`src/rtl/mpc_types.sv`:
```
// Shared types for the issue unit: configuration record, ISU op codes,
// pending-entry state and the pending-entry record.
package mpc_types;

  typedef struct packed {
    int unsigned wayNum;
    int unsigned setWidth;
    int unsigned wayWidth;
    int unsigned offsetWidth;
    int unsigned wbufWidth;
  } mpc_cfg_t;

  localparam int unsigned DEF_SET_W    = 4;
  localparam int unsigned DEF_WAY_W    = 2;
  localparam int unsigned DEF_OFFSET_W = 3;
  localparam int unsigned DEF_WBUF_W   = 2;

  localparam logic [2:0] OP_RD_HIT  = 3'b000;
  localparam logic [2:0] OP_WR_HIT  = 3'b001;
  localparam logic [2:0] OP_RD_MISS = 3'b100;
  localparam logic [2:0] OP_WR_MISS = 3'b101;

  typedef enum logic [1:0] {
    INVALID = 2'd0,
    WAIT    = 2'd1,
    READY   = 2'd2
  } isu_entry_state_e;

  typedef struct packed {
    logic [2:0]                      channel_1hot_id;
    logic [2:0]                      op;
    logic [DEF_WAY_W+DEF_SET_W-1:0]  id;
    logic [DEF_OFFSET_W-1:0]         offset;
    logic [DEF_WBUF_W-1:0]           wbuf_id;
  } isu_pend_entry_t;

  // A zero field in the config falls back to the default width.
  function automatic int unsigned cfg_w(int unsigned w, int unsigned dflt);
    return (w != 0) ? w : dflt;
  endfunction

  function automatic int unsigned cfg_way_w(mpc_cfg_t c);
    if (c.wayWidth != 0) return c.wayWidth;
    if (c.wayNum > 1) return $clog2(c.wayNum);
    return DEF_WAY_W;
  endfunction

endpackage

```
`src/rtl/isu_pend_fifo.sv`:
```
// Circular storage with write/read pointers and occupancy count.
// All slots are exposed so the owner can match against stored ids.
module isu_pend_fifo
  import mpc_types::*;
#(
  parameter type entry_t  = isu_pend_entry_t,
  parameter int  Depth    = 8,
  localparam int PtrW     = $clog2(Depth)
) (
  input  logic            clk,
  input  logic            rst_n,
  input  logic            i_push,
  input  entry_t          i_data,
  input  logic            i_pop,
  output entry_t          o_entries [Depth],
  output logic [PtrW-1:0] o_wr_ptr,
  output logic [PtrW-1:0] o_rd_ptr,
  output logic            o_full
);

  entry_t          r_mem [Depth];
  logic [PtrW-1:0] r_wr_ptr;
  logic [PtrW-1:0] r_rd_ptr;
  logic [PtrW:0]   r_count;

  always_ff @(posedge clk) begin
    if (i_push) r_mem[r_wr_ptr] <= i_data;
  end

  always_ff @(posedge clk or negedge rst_n) begin
    if (!rst_n) begin
      r_wr_ptr <= '0;
      r_rd_ptr <= '0;
      r_count  <= '0;
    end else begin
      if (i_push) r_wr_ptr <= r_wr_ptr + PtrW'(1);
      if (i_pop)  r_rd_ptr <= r_rd_ptr + PtrW'(1);
      if (i_push && !i_pop)      r_count <= r_count + (PtrW+1)'(1);
      else if (!i_push && i_pop) r_count <= r_count - (PtrW+1)'(1);
    end
  end

  assign o_entries = r_mem;
  assign o_wr_ptr  = r_wr_ptr;
  assign o_rd_ptr  = r_rd_ptr;
  assign o_full    = (r_count == (PtrW+1)'(Depth));

endmodule

```
`src/rtl/isu_pend_queue.sv`:
```
// ISU input stage: in-order pending queue that holds misses until their line
// is refilled, dispatches the head to the executor and returns a credit per request.
//
// state   | meaning
// INVALID | slot free
// WAIT    | miss, waiting for refill of its {way,set}
// READY   | eligible to dispatch once it reaches the head
module isu_pend_queue
  import mpc_types::*;
#(
  parameter mpc_cfg_t Cfg             = '0,
  parameter type      setWidth_t      = logic [cfg_w(Cfg.setWidth, DEF_SET_W)-1:0],
  parameter type      wayIndexWidth_t = logic [cfg_way_w(Cfg)-1:0],
  parameter type      nlineWidth_t    = logic [cfg_way_w(Cfg)+cfg_w(Cfg.setWidth, DEF_SET_W)-1:0],
  parameter type      offsetWidth_t   = logic [cfg_w(Cfg.offsetWidth, DEF_OFFSET_W)-1:0],
  parameter type      wbufWidth_t     = logic [cfg_w(Cfg.wbufWidth, DEF_WBUF_W)-1:0],
  parameter int       Depth           = 8
) (
  input  logic           clk,
  input  logic           rst_n,
  input  logic           u_htu_valid,
  output logic           u_htu_ready,
  input  logic [2:0]     u_htu_channel_1hot_id,
  input  logic [2:0]     u_htu_op,
  input  nlineWidth_t    u_htu_id,
  input  offsetWidth_t   u_htu_offset,
  input  wbufWidth_t     u_htu_wbuf_id,
  input  logic           u_htu_refill_valid,
  input  setWidth_t      u_htu_refill_set,
  input  wayIndexWidth_t u_htu_refill_way,
  output logic           d_exe_valid,
  input  logic           d_exe_ready,
  output logic [2:0]     d_exe_channel_1hot_id,
  output logic [2:0]     d_exe_op,
  output nlineWidth_t    d_exe_id,
  output offsetWidth_t   d_exe_offset,
  output wbufWidth_t     d_exe_wbuf_id,
  output logic           u_htu_crdt_valid,
  output nlineWidth_t    u_htu_crdt_way_set
);

  localparam int PtrW = $clog2(Depth);

  typedef struct packed {
    logic [2:0]   channel_1hot_id;
    logic [2:0]   op;
    nlineWidth_t  id;
    offsetWidth_t offset;
    wbufWidth_t   wbuf_id;
  } entry_t;

  entry_t           w_in;
  entry_t           w_head;
  entry_t           w_entries [Depth];
  logic [PtrW-1:0]  w_wr_ptr;
  logic [PtrW-1:0]  w_rd_ptr;
  logic             w_full;
  logic             w_enq;
  logic             w_deq;
  logic             w_enq_bypass;
  nlineWidth_t      w_refill_id;
  isu_entry_state_e r_state [Depth];
  logic             r_crdt_valid;
  nlineWidth_t      r_crdt_way_set;

  assign w_in         = '{channel_1hot_id: u_htu_channel_1hot_id, op: u_htu_op,
                          id: u_htu_id, offset: u_htu_offset, wbuf_id: u_htu_wbuf_id};
  assign w_refill_id  = {u_htu_refill_way, u_htu_refill_set};
  assign u_htu_ready  = ~w_full;
  assign w_enq        = u_htu_valid & u_htu_ready;
  assign w_head       = w_entries[w_rd_ptr];
  assign d_exe_valid  = (r_state[w_rd_ptr] == READY);
  assign w_deq        = d_exe_valid & d_exe_ready;
  // A miss arriving with its own refill would otherwise miss the match forever.
  assign w_enq_bypass = u_htu_refill_valid && (u_htu_id == w_refill_id);

  isu_pend_fifo #(
    .entry_t (entry_t),
    .Depth   (Depth)
  ) u_fifo (
    .clk       (clk),
    .rst_n     (rst_n),
    .i_push    (w_enq),
    .i_data    (w_in),
    .i_pop     (w_deq),
    .o_entries (w_entries),
    .o_wr_ptr  (w_wr_ptr),
    .o_rd_ptr  (w_rd_ptr),
    .o_full    (w_full)
  );

  always_ff @(posedge clk or negedge rst_n) begin
    if (!rst_n) begin
      for (int i = 0; i < Depth; i++) r_state[i] <= INVALID;
    end else begin
      for (int i = 0; i < Depth; i++) begin
        if (r_state[i] == WAIT && u_htu_refill_valid && w_entries[i].id == w_refill_id)
          r_state[i] <= READY;
      end
      if (w_deq) r_state[w_rd_ptr] <= INVALID;
      if (w_enq) r_state[w_wr_ptr] <= (u_htu_op[2] && !w_enq_bypass) ? WAIT : READY;
    end
  end

  always_ff @(posedge clk or negedge rst_n) begin
    if (!rst_n) begin
      r_crdt_valid   <= 1'b0;
      r_crdt_way_set <= '0;
    end else begin
      r_crdt_valid <= w_deq;
      if (w_deq) r_crdt_way_set <= w_head.id;
    end
  end

  assign d_exe_channel_1hot_id = w_head.channel_1hot_id;
  assign d_exe_op              = w_head.op;
  assign d_exe_id              = w_head.id;
  assign d_exe_offset          = w_head.offset;
  assign d_exe_wbuf_id         = w_head.wbuf_id;
  assign u_htu_crdt_valid      = r_crdt_valid;
  assign u_htu_crdt_way_set    = r_crdt_way_set;

endmodule

```
`config.mk`:
```
export PLATFORM = ihp-sg13g2
export DESIGN_NAME = isu_pend_queue
export DESIGN_NICKNAME = d
export VERILOG_FILES = /design/src/rtl/mpc_types.sv /design/src/rtl/isu_pend_fifo.sv /design/src/rtl/isu_pend_queue.sv
export SDC_FILE = /design/constraint.sdc
export NUM_CORES = 1
export LEC_CHECK = 0
export ABC_CLOCK_PERIOD_IN_PS = 1700
export BUFFER_PORTS_ARGS = -buffer_cell sg13g2_buf_2
export CORE_MARGIN = 18
export CORE_UTILIZATION = 60
export DETAILED_ROUTE_END_ITERATION = 8
export GPL_ROUTABILITY_DRIVEN = 0
export GPL_TIMING_DRIVEN = 0
export PLACE_DENSITY = 0.82
export SKIP_LAST_GASP = 1
export SYNTH_ARGS = -nofsm -noshare
export SYNTH_HDL_FRONTEND = slang
export SYNTH_SLANG_ARGS = --single-unit
```
`constraint.sdc`:
```
create_clock -name clk -period 1.7 [get_ports clk]
set_clock_uncertainty 0.05 [all_clocks]
set_input_delay 0.085 -clock clk [delete_from_list [all_inputs] [get_ports clk]]
set_output_delay 0.085 -clock clk [all_outputs]
set_load 0.01 [all_outputs]
```
; After elaboration in Yosys (flattened, before gate mapping)
; Index checks and enable logic that the tools add are counted.
[totals]
register_bits = 169
input_bits = 28
output_inout_bits = 26
word_cells = 140
[classes]
addsub = 4
n_lt_le_gt_ge = 4
n_eq_ne = 19
mux = 27
bitwise = 7
n_reduce_logical = 26
[ops]
columns = cell, n
row1 = $bwmux 136, 1
row2 = $eq 6x6->1, 9
row3 = $bmux 17 s3, 1
row4 = $demux 17 s3, 1
row5 = $mux 17, 3
row6 = $mux 16, 2
row7 = $mux 2, 13
row8 = $logic_and 1x1->1, 22
row9 = $and 16x16->16, 1
row10 = $bwmux 16, 1
row11 = $eq 2x1->1 const B, 8
row12 = $not 16->16, 1
row13 = $demux 2 s3, 2
row14 = $ge 4x4->1 const B, 2
row15 = $lt 4x1->1 const B, 2
row16 = $mux 4, 2
row17 = $not 3->4, 2
row18 = $add 3x1->3 const B, 2
row19 = $bmux 2 s3, 1
row20 = $add 4x1->4 const B, 1
row21 = $eq 4x4->1 const B, 1
row22 = $sub 4x1->4 const B, 1
row23 = $logic_not 1->1, 3
row24 = $and 1x1->1, 2
row25 = other kinds (3), 3

; Depth between registers and ports, before layout
; Gate-level depths: netlist of the first run.
[depth]
word_depth = 10
depth_mapped = 11
mapped_depth_nobuf = 7

; Modules after synthesis
; From an unflattened synthesis of the first run, not the netlist that was laid out.
[hier_totals]
hier_cells = 659
area_unflattened_um2 = 15606.8
[modules_own_cells]
columns = module, n_inst, cells_each, area_each_um2, seq_area_each_um2
row1 = isu_pend_fifo, 1, 341, 10371.1, 7152.4
row2 = isu_pend_queue, 1, 318, 5235.7, 1126.7

; Worst setup path before layout of the first run
; No wires, ideal clock.
[synth_timing]
path_type = reg2reg
start = reg u_fifo.r_rd_ptr[0], in the netlist u_fifo.o_rd_ptr[0]
end = reg r_state[11] (netlist name)
setup_ps = 117
t_arrival_ps = 1154
t_required_ps = 1533
path_slack_ps = 378
path_stages_with_launch = 11
path_buffers = 3
synth_period_minus_slack_ps = 1322
path_cell_list = dfrbpq_1 -> buf_8 -> nor3_2 -> and2_1 -> or4_1 -> o21ai_1 -> buf_4 -> inv_8 -> buf_16 -> a221oi_1 -> a21o_1
[synth_between]
elab_chain_len = 10
word_cells_on_any_way = 16
cone_classes = 2 x order compare / 1 x eq/ne / 8 x mux / 4 x bitwise / 1 x reduce/logical
[synth_rtl]
columns = item, line
row1 = start: declaration, isu_pend_fifo.sv:23  ; logic [PtrW-1:0] r_rd_ptr;
row2 = start signal: assignment, isu_pend_fifo.sv:37  ; if (i_pop) r_rd_ptr <= r_rd_ptr + PtrW'(1);
row3 = $not 3->4 (not written as such) *, "isu_pend_queue.sv:72, isu_pend_queue.sv:100"
row4 = $ge 4x4->1 (not written as such) or $lt 4x1->1 (tied branches), isu_pend_queue.sv:100  ; if (w_deq) r_state[w_rd_ptr] <= INVALID;
row5 = $logic_and 1x1->1 (not written as such), isu_pend_queue.sv:100
row6 = $mux 2 (not written as such), isu_pend_queue.sv:100
row7 = $demux 2 s3, isu_pend_queue.sv:100
row8 = $not 16->16 (no source line), n/a
row9 = $and 16x16->16 (no source line), n/a
row10 = $mux 16 *, isu_pend_queue.sv:100
row11 = $bwmux 16, isu_pend_queue.sv:101  ; if (w_enq) r_state[w_wr_ptr] <= (u_htu_op[2] && !w_enq_bypass) ? WAIT : READY;
row12 = $mux 16 *, isu_pend_queue.sv:101
row13 = end signal: indexed assignment, isu_pend_queue.sv:101
row14 = end: declaration, isu_pend_queue.sv:62  ; isu_entry_state_e r_state [Depth];
; Mark *: on every way between the ends. The rest lies on a longest branch, timed or not. The select of a mux whose other input is x is not followed.
; A chain may end at the register's enable or synchronous reset.

==> flow_summary.ini, run 1 <==
[hold_path]
hp-start = u_htu_valid
hold_path.class = input pin to flop

[routing]
wl_metal2_um = 17700
firstDrtPassIters = 5
wl_per_cell_um = 35.6
routed_wl_um = 36400
drt.antenna.violating_nets = 0
vias = 6843
route.metal4.wl_um = 3520
routed_via_density = 6.70
post-route-drc-count = 0
drt_iter0_drc = 569
metal3_length_um = 15000

[synth]
yosys.area_share.simple_pct = 7.14
syn_inst = 705
synthMuxAreaShare_pct = 21.7
yosysSeqAreaShare_pct = 53.6
synth-compound-area-share_pct = 6.49
ys_ff_latch = 169
synthDistinctLibCells = 37
netlist_area_um2 = 15400
synth_area_per_cell_um2 = 21.9
synth_comb_area_leader = multiplexers
ys_warn_count = 1
synth-xor-area-share_pct = 5.73

[placed_design]
place_ws_ns = -0.327
hpwl_um = 25900
port_buffers = 28

[finish]
drive_gt1_share_pct = 17.8
layout_commonest_cell = mux2_1
final_cell_mix = 170 x mux2_1, 168 x dfrbpq_1, 136 x tiehi
area_growth_syn_to_layout_pct = 27.5
nNetsFinal = 1043
diodes = 0
fillerInstances = 883

[global_route]
grt_max_degree = 17
grt_usage_pct = 12.3
grt_overflow_total = 0
grt_pass1_wl_um = 52200
grt_pass1_vias = 6680
antenna_found_initial = 0

[sta]
max_slew_margin_pct = 87.6
drv_fanout = 1
max_freq_ghz = 0.607
fin_setup_tns_ns = 0
worst_pin_slew_ns = 0.312
rsz0062_at_grt = yes
period_minus_slack_ns = 1.65
final-setup-viol-count = 0
drv_slew = 0
hold_viol = 0
fin_ws_ns = 0.0518
period_share_pct = 97.0

[die]
row_count = 42
core-area_um2 = 25400
io_pins = 54
die_height_um = 196
taps = 0
initial_core_util_pct = 60.9
die_area_um2 = 38600
die_x_um = 196

[setup_path]
reg2reg_to = r_state[11]$_DFF_PN0_
reg2reg_depth = 13
regToRegStartpoint = u_fifo.o_rd_ptr[2]$_DFFE_PN0P_
cpMaxStageDelayCell = buf_4
cp.arrival_ns = 1.51
worstPathMaxFanout = 8
setup.worst_path.end = d_exe_offset[1]
rrSetupSlack_ns = 0.06
crit_type = flop to output pin
critical_path.startpoint = u_fifo.o_rd_ptr[1]$_DFFE_PN0P_
critical_path.max_stage_delay_ns = 0.19
worst-endpoint-required_ns = 1.56
worstPathCellList = buf_8, nand2b_2, nor2_1, buf_1, buf_4, a22oi_1, o21ai_1, buf_2
cp-end-kind = output pin
start_kind = flop

[clock_tree]
cts_made_buffers = 49
path_clk_slew_ns = 0.03
numClockSinks = 169
clock_latency_ns = 0.37
root_buffer = buf_8
clk_path_buf_depth = 3
cts_tree = done
htree_num_levels = 5

[power]
pwr-share-comb_pct = 33.2
p_sw_mw = 5.19
p_int_mw = 14.5
leakage_nw = 545
p_clk_share_pct = 20.9
sequentialPowerShare_pct = 45.8
finalPower_mw = 19.7
p_sw_share_pct = 26.4
vdd_ir_drop_max_uv = 14100
powerDensity_nw_per_um2 = 999

[status]
violations = fanout limit
outcome = complete, but fails checks

[job]
maxCapViolations = 0
repair_timing:
item,CTS,global route
hold buffers,18,0
hold endpoints to repair,89,0
resized for setup,64,38
pin swaps,8,11
endpoints found under the setup margin,66,133
setup buffers,5,19
cell type report:
class	count	area [um^2]	area share [%]
Sequential cell	169	8280	42.1
Multi-Input combinational cell	447	6420	32.6
Clock buffer	49	1500	7.64
Timing Repair Buffer	124	1500	7.59
Tie cell	136	987	5.01
Buffer	68	815	4.14
Inverter	20	131	0.664
Clock inverter	9	49.0	0.249
kinds of logic after synthesis:
| kind of cell | Yosys count |
|---|---|
| mux | 177 |
| buf+inv | 88 |
| simple gates | 119 |
| flops | 169 |
| compound gates | 90 |
| xor+xnor | 61 |
| other cells | 1 |
synthesized netlist by cell type (all sizes together):
master	instances	area, um^2
nor2b	3	27.2
mux2	170	3080
tiehi	1	7.26
nor3	14	142
xnor2	42	610
dfrbpq	169	8280
a21o	6	76.2
inv	20	129
and3	1	12.7
nand2	15	109
nor4	5	54.4
or4	1	14.5
nand2b	13	118
mux4	7	267
nand4	21	229
or3	1	12.7
xor2	19	276
a21oi	6	59.9
and4	2	29.0
o21ai	22	200
a221oi	16	232
nand3	11	99.8
buf	68	688
a22oi	40	434
or2	3	27.2
and2	6	54.4
nor2	23	174
metal layers:
metal	vias to the layer above	GRT usage (%)	share of wire, %
Metal4	14	1.77	9.7
Metal5	-	0	0.29
Metal2	3207	30.6	49
Metal1	3166	-	-
Metal3	456	18.3	41
critical path: cells and delay by family (launching register included):
family,cells,cell delay (ns)
flip-flops,1,0.18
AND/OR/NAND/NOR,2,0.24
buffers and inverters,4,0.56
AO/OA/AOI/OAI,2,0.16
how the worst min path moves through the flow:
stage                                     end  slack, ns  cells after the start
3_5_place_dp   u_fifo.o_entries[91]$_DFFE_PP_       0.24                      2
3_3_place_gp             r_state[0]$_DFF_PN0_       0.24                      2
2_1_floorplan            r_state[0]$_DFF_PN0_       0.13                      0
6_report        u_fifo.r_count[3]$_DFFE_PN0P_       0.05                      5
4_1_cts         u_fifo.r_count[3]$_DFFE_PN0P_       0.03                      5
5_1_grt         u_fifo.r_count[3]$_DFFE_PN0P_       0.04                      5
stage by stage:
step           cell area [um^2]  std cells  hold slack, ns  util, %
6_report                  19700       1022          0.0475     77.6
5_1_grt                   19700       1022          0.0406     77.6
4_1_cts                   19300       1003          0.0280     76.1
3_5_place_dp              17100        922           0.244     67.3
3_3_place_gp              16700        868           0.238     65.7
2_1_floorplan             16400        840           0.132        -
state kept, by name, summed over array words and instances, names as in the netlist:
name	flops
u_fifo.o_rd_ptr	3
r_state	16
u_htu_crdt_valid	1
u_fifo.r_count	4
u_fifo.o_wr_ptr	3
u_fifo.o_entries	136
u_htu_crdt_way_set	6
power by group through the flow:
stage               combinational (mW)  sequential [mW]  clock (mW)
floorplan                         3.88             8.69           0
global placement                  5.25             8.88           0
detailed placement                5.56             8.99           0
CTS                               6.07             8.96        4.11
global route                      6.94             9.12        4.29
finish                            6.54             9.01        4.12
Power figures use the tool's default switching activity.
==> run 2: changes to the inputs <==
--- a/config.mk
+++ b/config.mk
@@ -13,6 +13,7 @@
 export GPL_ROUTABILITY_DRIVEN = 0
 export GPL_TIMING_DRIVEN = 0
 export PLACE_DENSITY = 0.82
+export REMOVE_ABC_BUFFERS = 1
 export SKIP_LAST_GASP = 1
 export SYNTH_ARGS = -nofsm -noshare
 export SYNTH_HDL_FRONTEND = slang
==> run 2 against run 1 <==
The flow finishes with violations (fanout limit, setup timing); first-iteration DRC count rose by 33%; sequential power rose by 2%; sequential share of layout area barely moved; critical endpoint is now u_fifo.o_entries[1]$_DFFE_PP_; largest cell class unchanged.
==> flow_summary.ini, run 2 (synthesis results as in run 1) <==
[status]
outcome = complete, but fails checks
violations = fanout limit, setup timing

[finish]
fillerInstances = 863
layout_commonest_cell = mux2_1
largest_reg_flops = 136
multiInputGateArea_um2 = 6440
area_growth_syn_to_layout_pct = 27.5
diodes = 0
register_area_um2 = 8280
final_cell_mix = 170 x mux2_1, 166 x dfrbpq_1, 136 x tiehi
drive_gt1_share_pct = 17.6
nNetsFinal = 1047

[clock_tree]
clock_latency_ns = 0.38
clk_path_buf_depth = 3
cts_tree = done
cts_made_buffers = 49
numClockSinks = 169
htree_num_levels = 5
root_buffer = buf_8
path_clk_slew_ns = 0.03

[sta]
drv_fanout = 1
final-setup-viol-count = 2
rsz0062_at_grt = yes
fin_ws_ns = -0.0182
drv_slew = 0
timing.hold.ws_ns = 0.0633
worst_pin_slew_ns = 0.364
max_slew_margin_pct = 85.5
period_share_pct = 101
max_freq_ghz = 0.582
hold_viol = 0
period_minus_slack_ns = 1.72

[power]
vdd_ir_drop_max_uv = 15600
leakage_nw = 547
powerDensity_nw_per_um2 = 1010

[placed_design]
hpwl_um = 25100
place_ws_ns = -1.43
port_buffers = 53

[setup_path]
reg2reg_depth = 8
cp-end-kind = flop
cp_top_family = simple AND/OR/NAND/NOR gates
reg2reg_to = u_fifo.o_entries[1]$_DFFE_PP_
path_buf_inv = 3
worst-endpoint-required_ns = 1.89
cpMaxStageDelayCell = dfrbpq_1
worstPathMaxFanout = 8
regToRegStartpoint = u_fifo.r_count[0]$_DFFE_PN0P_
rrSetupSlack_ns = -0.02
start_kind = flop
critical_path.max_stage_delay_ns = 0.26
worstPathCellList = or2_1, o21ai_1, buf_2, nor2_2, nand3_1, buf_4, buf_1, mux2_1
crit_type = flop to flop
cp.arrival_ns = 1.91

[routing]
wl_per_cell_um = 39.4
routed_wl_um = 40500
firstDrtPassIters = 5
routed_via_density = 7.19
vias = 7380
drt.antenna.violating_nets = 0
post-route-drc-count = 0
drt_iter0_drc = 757

[global_route]
grtUsagemetal4_pct = 2.20
grt_pass1_vias = 6900
grt_max_degree = 17
grt_pass1_wl_um = 55400
use_metal2_pct = 34.4
antenna_found_initial = 0
gr-usage-metal3_pct = 17.7
grt_overflow_total = 0
grt_usage_pct = 13.0
grt.busiest_layer = Metal2

[hold_path]
hold_path.class = input pin to flop
hold_path_end = u_fifo.o_entries[107]$_DFFE_PP_
min_path_cells = 3
hp-start = u_htu_id[0]

[die]
initial_core_util_pct = 60.9
row_count = 42
die_x_um = 196
io_pins = 54
die_height_um = 196
die_area_um2 = 38600
taps = 0
core-area_um2 = 25400

[job]
maxCapViolations = 0
[run 2: cell types whose count changed in the layout (fill, tap and decap cells not counted)]
| cell | previous run | this run |
|---|---|---|
| buf_4 | 9 | 15 |
| buf_8 | 53 | 45 |
| dfrbpq_2 | 1 | 3 |
| dfrbpq_1 | 168 | 166 |
| inv_2 | 2 | 0 |
| buf_2 | 73 | 67 |
| buf_16 | 22 | 23 |
| buf_1 | 66 | 77 |
| inv_8 | 1 | 4 |
| nor2_2 | 9 | 12 |
| and2_2 | 0 | 1 |
| and2_1 | 6 | 5 |
| nor2_1 | 14 | 11 |
| inv_4 | 1 | 0 |
[run 2: what timing repair did]
action,in CTS,in global routing
pin swaps,13,14
gates resized for setup,85,37
setup endpoints to repair,149,112
setup buffers,31,28
hold endpoints to repair,86,0
hold buffers,18,0
[run 2: worst min-delay path: stages]
cell and delay [ns]:
buf_2 0.07, buf_1 0.15, mux2_1 0.14
[run 2: worst max-delay path by stage]
stage | from | endpoint | slack, ns | cells after the start
floorplan | u_fifo.o_rd_ptr[2]$_DFFE_PN0P_ | r_state[15]$_DFF_PN0_ | -0.27 | 7
global placement | u_fifo.o_rd_ptr[2]$_DFFE_PN0P_ | r_state[15]$_DFF_PN0_ | -0.95 | 7
detailed placement | u_fifo.o_rd_ptr[0]$_DFFE_PN0P_ | u_fifo.r_count[1]$_DFFE_PN0P_ | -1.43 | 14
CTS | u_fifo.o_rd_ptr[0]$_DFFE_PN0P_ | u_fifo.r_count[1]$_DFFE_PN0P_ | -0.02 | 12
global route | u_fifo.r_count[0]$_DFFE_PN0P_ | u_fifo.o_entries[1]$_DFFE_PP_ | -0.08 | 8
finish | u_fifo.r_count[0]$_DFFE_PN0P_ | u_fifo.o_entries[1]$_DFFE_PP_ | -0.02 | 8
[run 2: final cells by class]
type | instances | area share (%)
Inverter | 20 | 0.810
Clock buffer | 49 | 7.63
Multi-Input combinational cell | 447 | 32.7
Sequential cell | 169 | 42.1
Timing Repair Buffer | 196 | 11.6
Tie cell | 136 | 5.01
Clock inverter | 9 | 0.249
[run 2: per-stage QoR]
stage,instances,setup TNS (ns),total power [mW],cell area (um^2),util [%]
finish,1026,-0.0327,20.0,19700,77.6
detailed placement,899,-47.73,14.3,16800,66.0
floorplan,772,-5.41,12.3,15700,-
global placement,825,-86.10,13.8,16200,63.9
global route,1026,-0.838,20.6,19700,77.6
CTS,1003,-0.0358,19.2,19300,76.1
[run 2: power breakdown]
part / internal [mW] / switching [mW] / total [mW]
Sequential: 8.11 / 1.05 / 9.16
Clock: 2.81 / 1.40 / 4.21
Combinational: 3.49 / 3.10 / 6.59
Total: 14.4 / 5.55 / 20.0
[run 2: layer usage]
metal	routed length, um	part of all wire [%]
Metal3	15700	39
Metal4	5000	12
Metal5	171	0.42
Metal2	19600	48
==> run 3: changes to the inputs <==
--- a/config.mk
+++ b/config.mk
@@ -5,9 +5,9 @@
 export SDC_FILE = /design/constraint.sdc
 export NUM_CORES = 1
 export LEC_CHECK = 0
+export ABC_AREA = 1
 export ABC_CLOCK_PERIOD_IN_PS = 1700
 export BUFFER_PORTS_ARGS = -buffer_cell sg13g2_buf_2
-export CORE_MARGIN = 18
 export CORE_UTILIZATION = 60
 export DETAILED_ROUTE_END_ITERATION = 8
 export GPL_ROUTABILITY_DRIVEN = 0
==> run 3 against run 2 <==
The run ends with fanout limit unresolved; clock-buffer cell count is the same; core utilization shrank 0.99 points; non-clock buffer count shrank 18; combinational power is 30% lower; critical path depth increased by 1; clock power is 2% lower; power down 12%; synthesized cell count is 22% higher; largest power group unchanged; highest routed layer unchanged.
==> flow_summary.ini, run 3 <==
[die]
io_pins = 54
core-area_um2 = 24200
row_count = 41
initial_core_util_pct = 60.7
die_height_um = 191
die_area_um2 = 36600
taps = 0
die_x_um = 191

[setup_path]
worstPathCellList = inv_8, nand2_2, nor2_2, buf_8, a21o_1, a221oi_1, nand4_1, buf_2, buf_2
cpMaxStageDelayCell = dfrbpq_2
cp-end-kind = output pin
cp_common_cell = buf_2
crit_type = flop to output pin
worst-endpoint-required_ns = 1.56
start_kind = flop
cp.arrival_ns = 1.53
regToRegStartpoint = u_fifo.o_rd_ptr[0]$_DFFE_PN0P_
critical_path.max_stage_delay_ns = 0.25
worstPathMaxFanout = 8
critical_path.startpoint = u_fifo.o_rd_ptr[0]$_DFFE_PN0P_

[finish]
register_area_um2 = 8280
layout_commonest_cell = dfrbpq_1
nNetsFinal = 1190
fin_util_pct = 76.6
drive_gt1_share_pct = 16.2
largest_reg_flops = 136
fillerInstances = 999
final_cell_mix = 166 x dfrbpq_1, 145 x nand2_1, 136 x tiehi
multiInputGateArea_um2 = 5600
area_growth_syn_to_layout_pct = 26.3
diodes = 0
final_area_um2 = 18500

[synth]
synthTopCellsByArea = dfrbpq_1 56%, o21ai_1 8.1%, nand2_1 7.2%
ys_warn_count = 1
synth_most_common_cell = dfrbpq_1
synth_area_per_cell_um2 = 17.1
yosysSeqAreaShare_pct = 56.4
ys_ff_latch = 169
synth_top_cell_area_share_pct = 56.4
netlist_area_um2 = 14700
syn_inst = 857
synthDistinctLibCells = 30
synthFlopType = dfrbpq_1
synth_commonest_cells = 169 x dfrbpq_1, 146 x nand2_1, 131 x o21ai_1
synth_top_area_cell = dfrbpq_1

[clock_tree]
htree_num_levels = 5
numClockSinks = 169
path_clk_slew_ns = 0.02
cts_made_buffers = 49
clock_latency_ns = 0.37
root_buffer = buf_8
cts_tree = done
clk_path_buf_depth = 3

[placed_design]
place_ws_ns = -0.171
place_area_um2 = 16200
port_buffers = 53
hpwl_um = 24300

[global_route]
grt_max_degree = 17
antenna_found_initial = 0
grt_usage_pct = 12.6
grt_overflow_total = 0
grt_pass1_vias = 7310
grt_pass1_wl_um = 52000

[status]
violations = fanout limit
outcome = complete, but fails checks

[sta]
period_share_pct = 98.1
max_slew_margin_pct = 84.0
hold_viol = 0
final-setup-viol-count = 0
rsz0062_at_grt = yes
fin_ws_ns = 0.0330
max_freq_ghz = 0.600
fin_setup_tns_ns = 0
period_minus_slack_ns = 1.67
drv_fanout = 1
drv_slew = 0
worst_pin_slew_ns = 0.401

[routing]
post-route-drc-count = 0
drt_iter0_drc = 639
drt.antenna.violating_nets = 0
vias = 7539
wl_per_cell_um = 29.7
routed_via_density = 6.45
firstDrtPassIters = 4
routed_wl_um = 34800

[power]
powerDensity_nw_per_um2 = 943
vdd_ir_drop_max_uv = 18600
leakage_nw = 495

[hold_path]
hold_path.class = input pin to async pin

[job]
maxCapViolations = 0
==> run 3: cell count changes after synthesis, moves of 12 or more <==
cell,delta
a21oi_1,+17
a221oi_1,-14
a22oi_1,+32
buf_1,-12
inv_1,+33
mux2_1,-155
nand2_1,+131
nand3_1,+13
nor2_1,+16
o21ai_1,+109
xnor2_1,-19
==> run 3: cell families (layout without fill, tap and decap cells) <==
family	count (synthesis)	after routing	synth area share (%)
other	1	136	0.0495
buffers and inverters	111	288	5.65
AND/OR/NAND/NOR	282	282	15.9
AO/OA/AOI/OAI	230	230	15.3
flip-flops	169	169	56.4
multiplexers	15	15	1.85
XOR/XNOR	49	49	4.85
==> run 3: metal layers <==
| layer | GRT usage, % | wire [um] | up-vias |
|---|---|---|---|
| Metal5 | 0.174 | 262 | - |
| Metal4 | 1.07 | 3380 | 27 |
| Metal3 | 18.6 | 14100 | 456 |
| Metal2 | 32.1 | 17000 | 3487 |
| Metal1 | - | - | 3569 |
==> run 3: through the flow <==
| stage | hold WS [ns] | total power [mW] | cells |
|---|---|---|---|
| after floorplan | 0.132 | 11.0 | 933 |
| after global placement | 0.228 | 12.4 | 986 |
| after detailed placement | 0.231 | 12.7 | 1071 |
| after CTS | 0.00801 | 17.1 | 1155 |
| after global routing | 0.00817 | 18.2 | 1169 |
| final | 0.0361 | 17.5 | 1169 |
==> run 3: layout make-up <==
class	count	share of cell area, %
repair buffers	178	9.77
multi-input cells	576	30.2
inverters	52	1.62
tie cells	136	5.33
clock inverters	9	0.264
clock buffers	49	8.12
flip-flops and latches	169	44.7
==> run 3: timing repair <==
action | 4_1_cts | 5_1_grt
setup buffers | 10 | 14
pin swaps | 10 | 7
hold buffers | 16 | 1
gates resized for setup | 46 | 38
endpoints found under the setup margin | 59 | 90
endpoints found under the hold margin | 81 | 1
==> run 3: where the power goes <==
part | switching, mW | total, mW | internal, mW
clock | 1.33 | 4.13 | 2.81
sequential | 0.821 | 8.72 | 7.90
combinational | 2.69 | 4.62 | 1.94
==> run 3: final timing paths <==
check / to / slack, ns / cells past startpoint
worst max-delay path: d_exe_id[1] / 0.03 / 9
worst min-delay path: u_htu_crdt_way_set[4]$_DFFE_PN0P_ / 0.04 / 2
worst max register to register: u_fifo.r_count[1]$_DFFE_PN0P_ / 0.10 / 15
worst min register to register: u_fifo.o_entries[84]$_DFFE_PP_ / 0.24 / 2
max in group asynchronous: u_fifo.o_rd_ptr[0]$_DFFE_PN0P_ / 1.25 / 3
min in group clk: u_fifo.o_entries[74]$_DFFE_PP_ / 0.05 / 3
==> run 3: critical path: cells and delay by family, from the launching register on <==
family | cells | cell delay [ns]
AOI/OAI and AO/OA | 2 | 0.25
and+or+nand+nor | 3 | 0.30
DFF | 1 | 0.25
buffers and inverters | 4 | 0.37
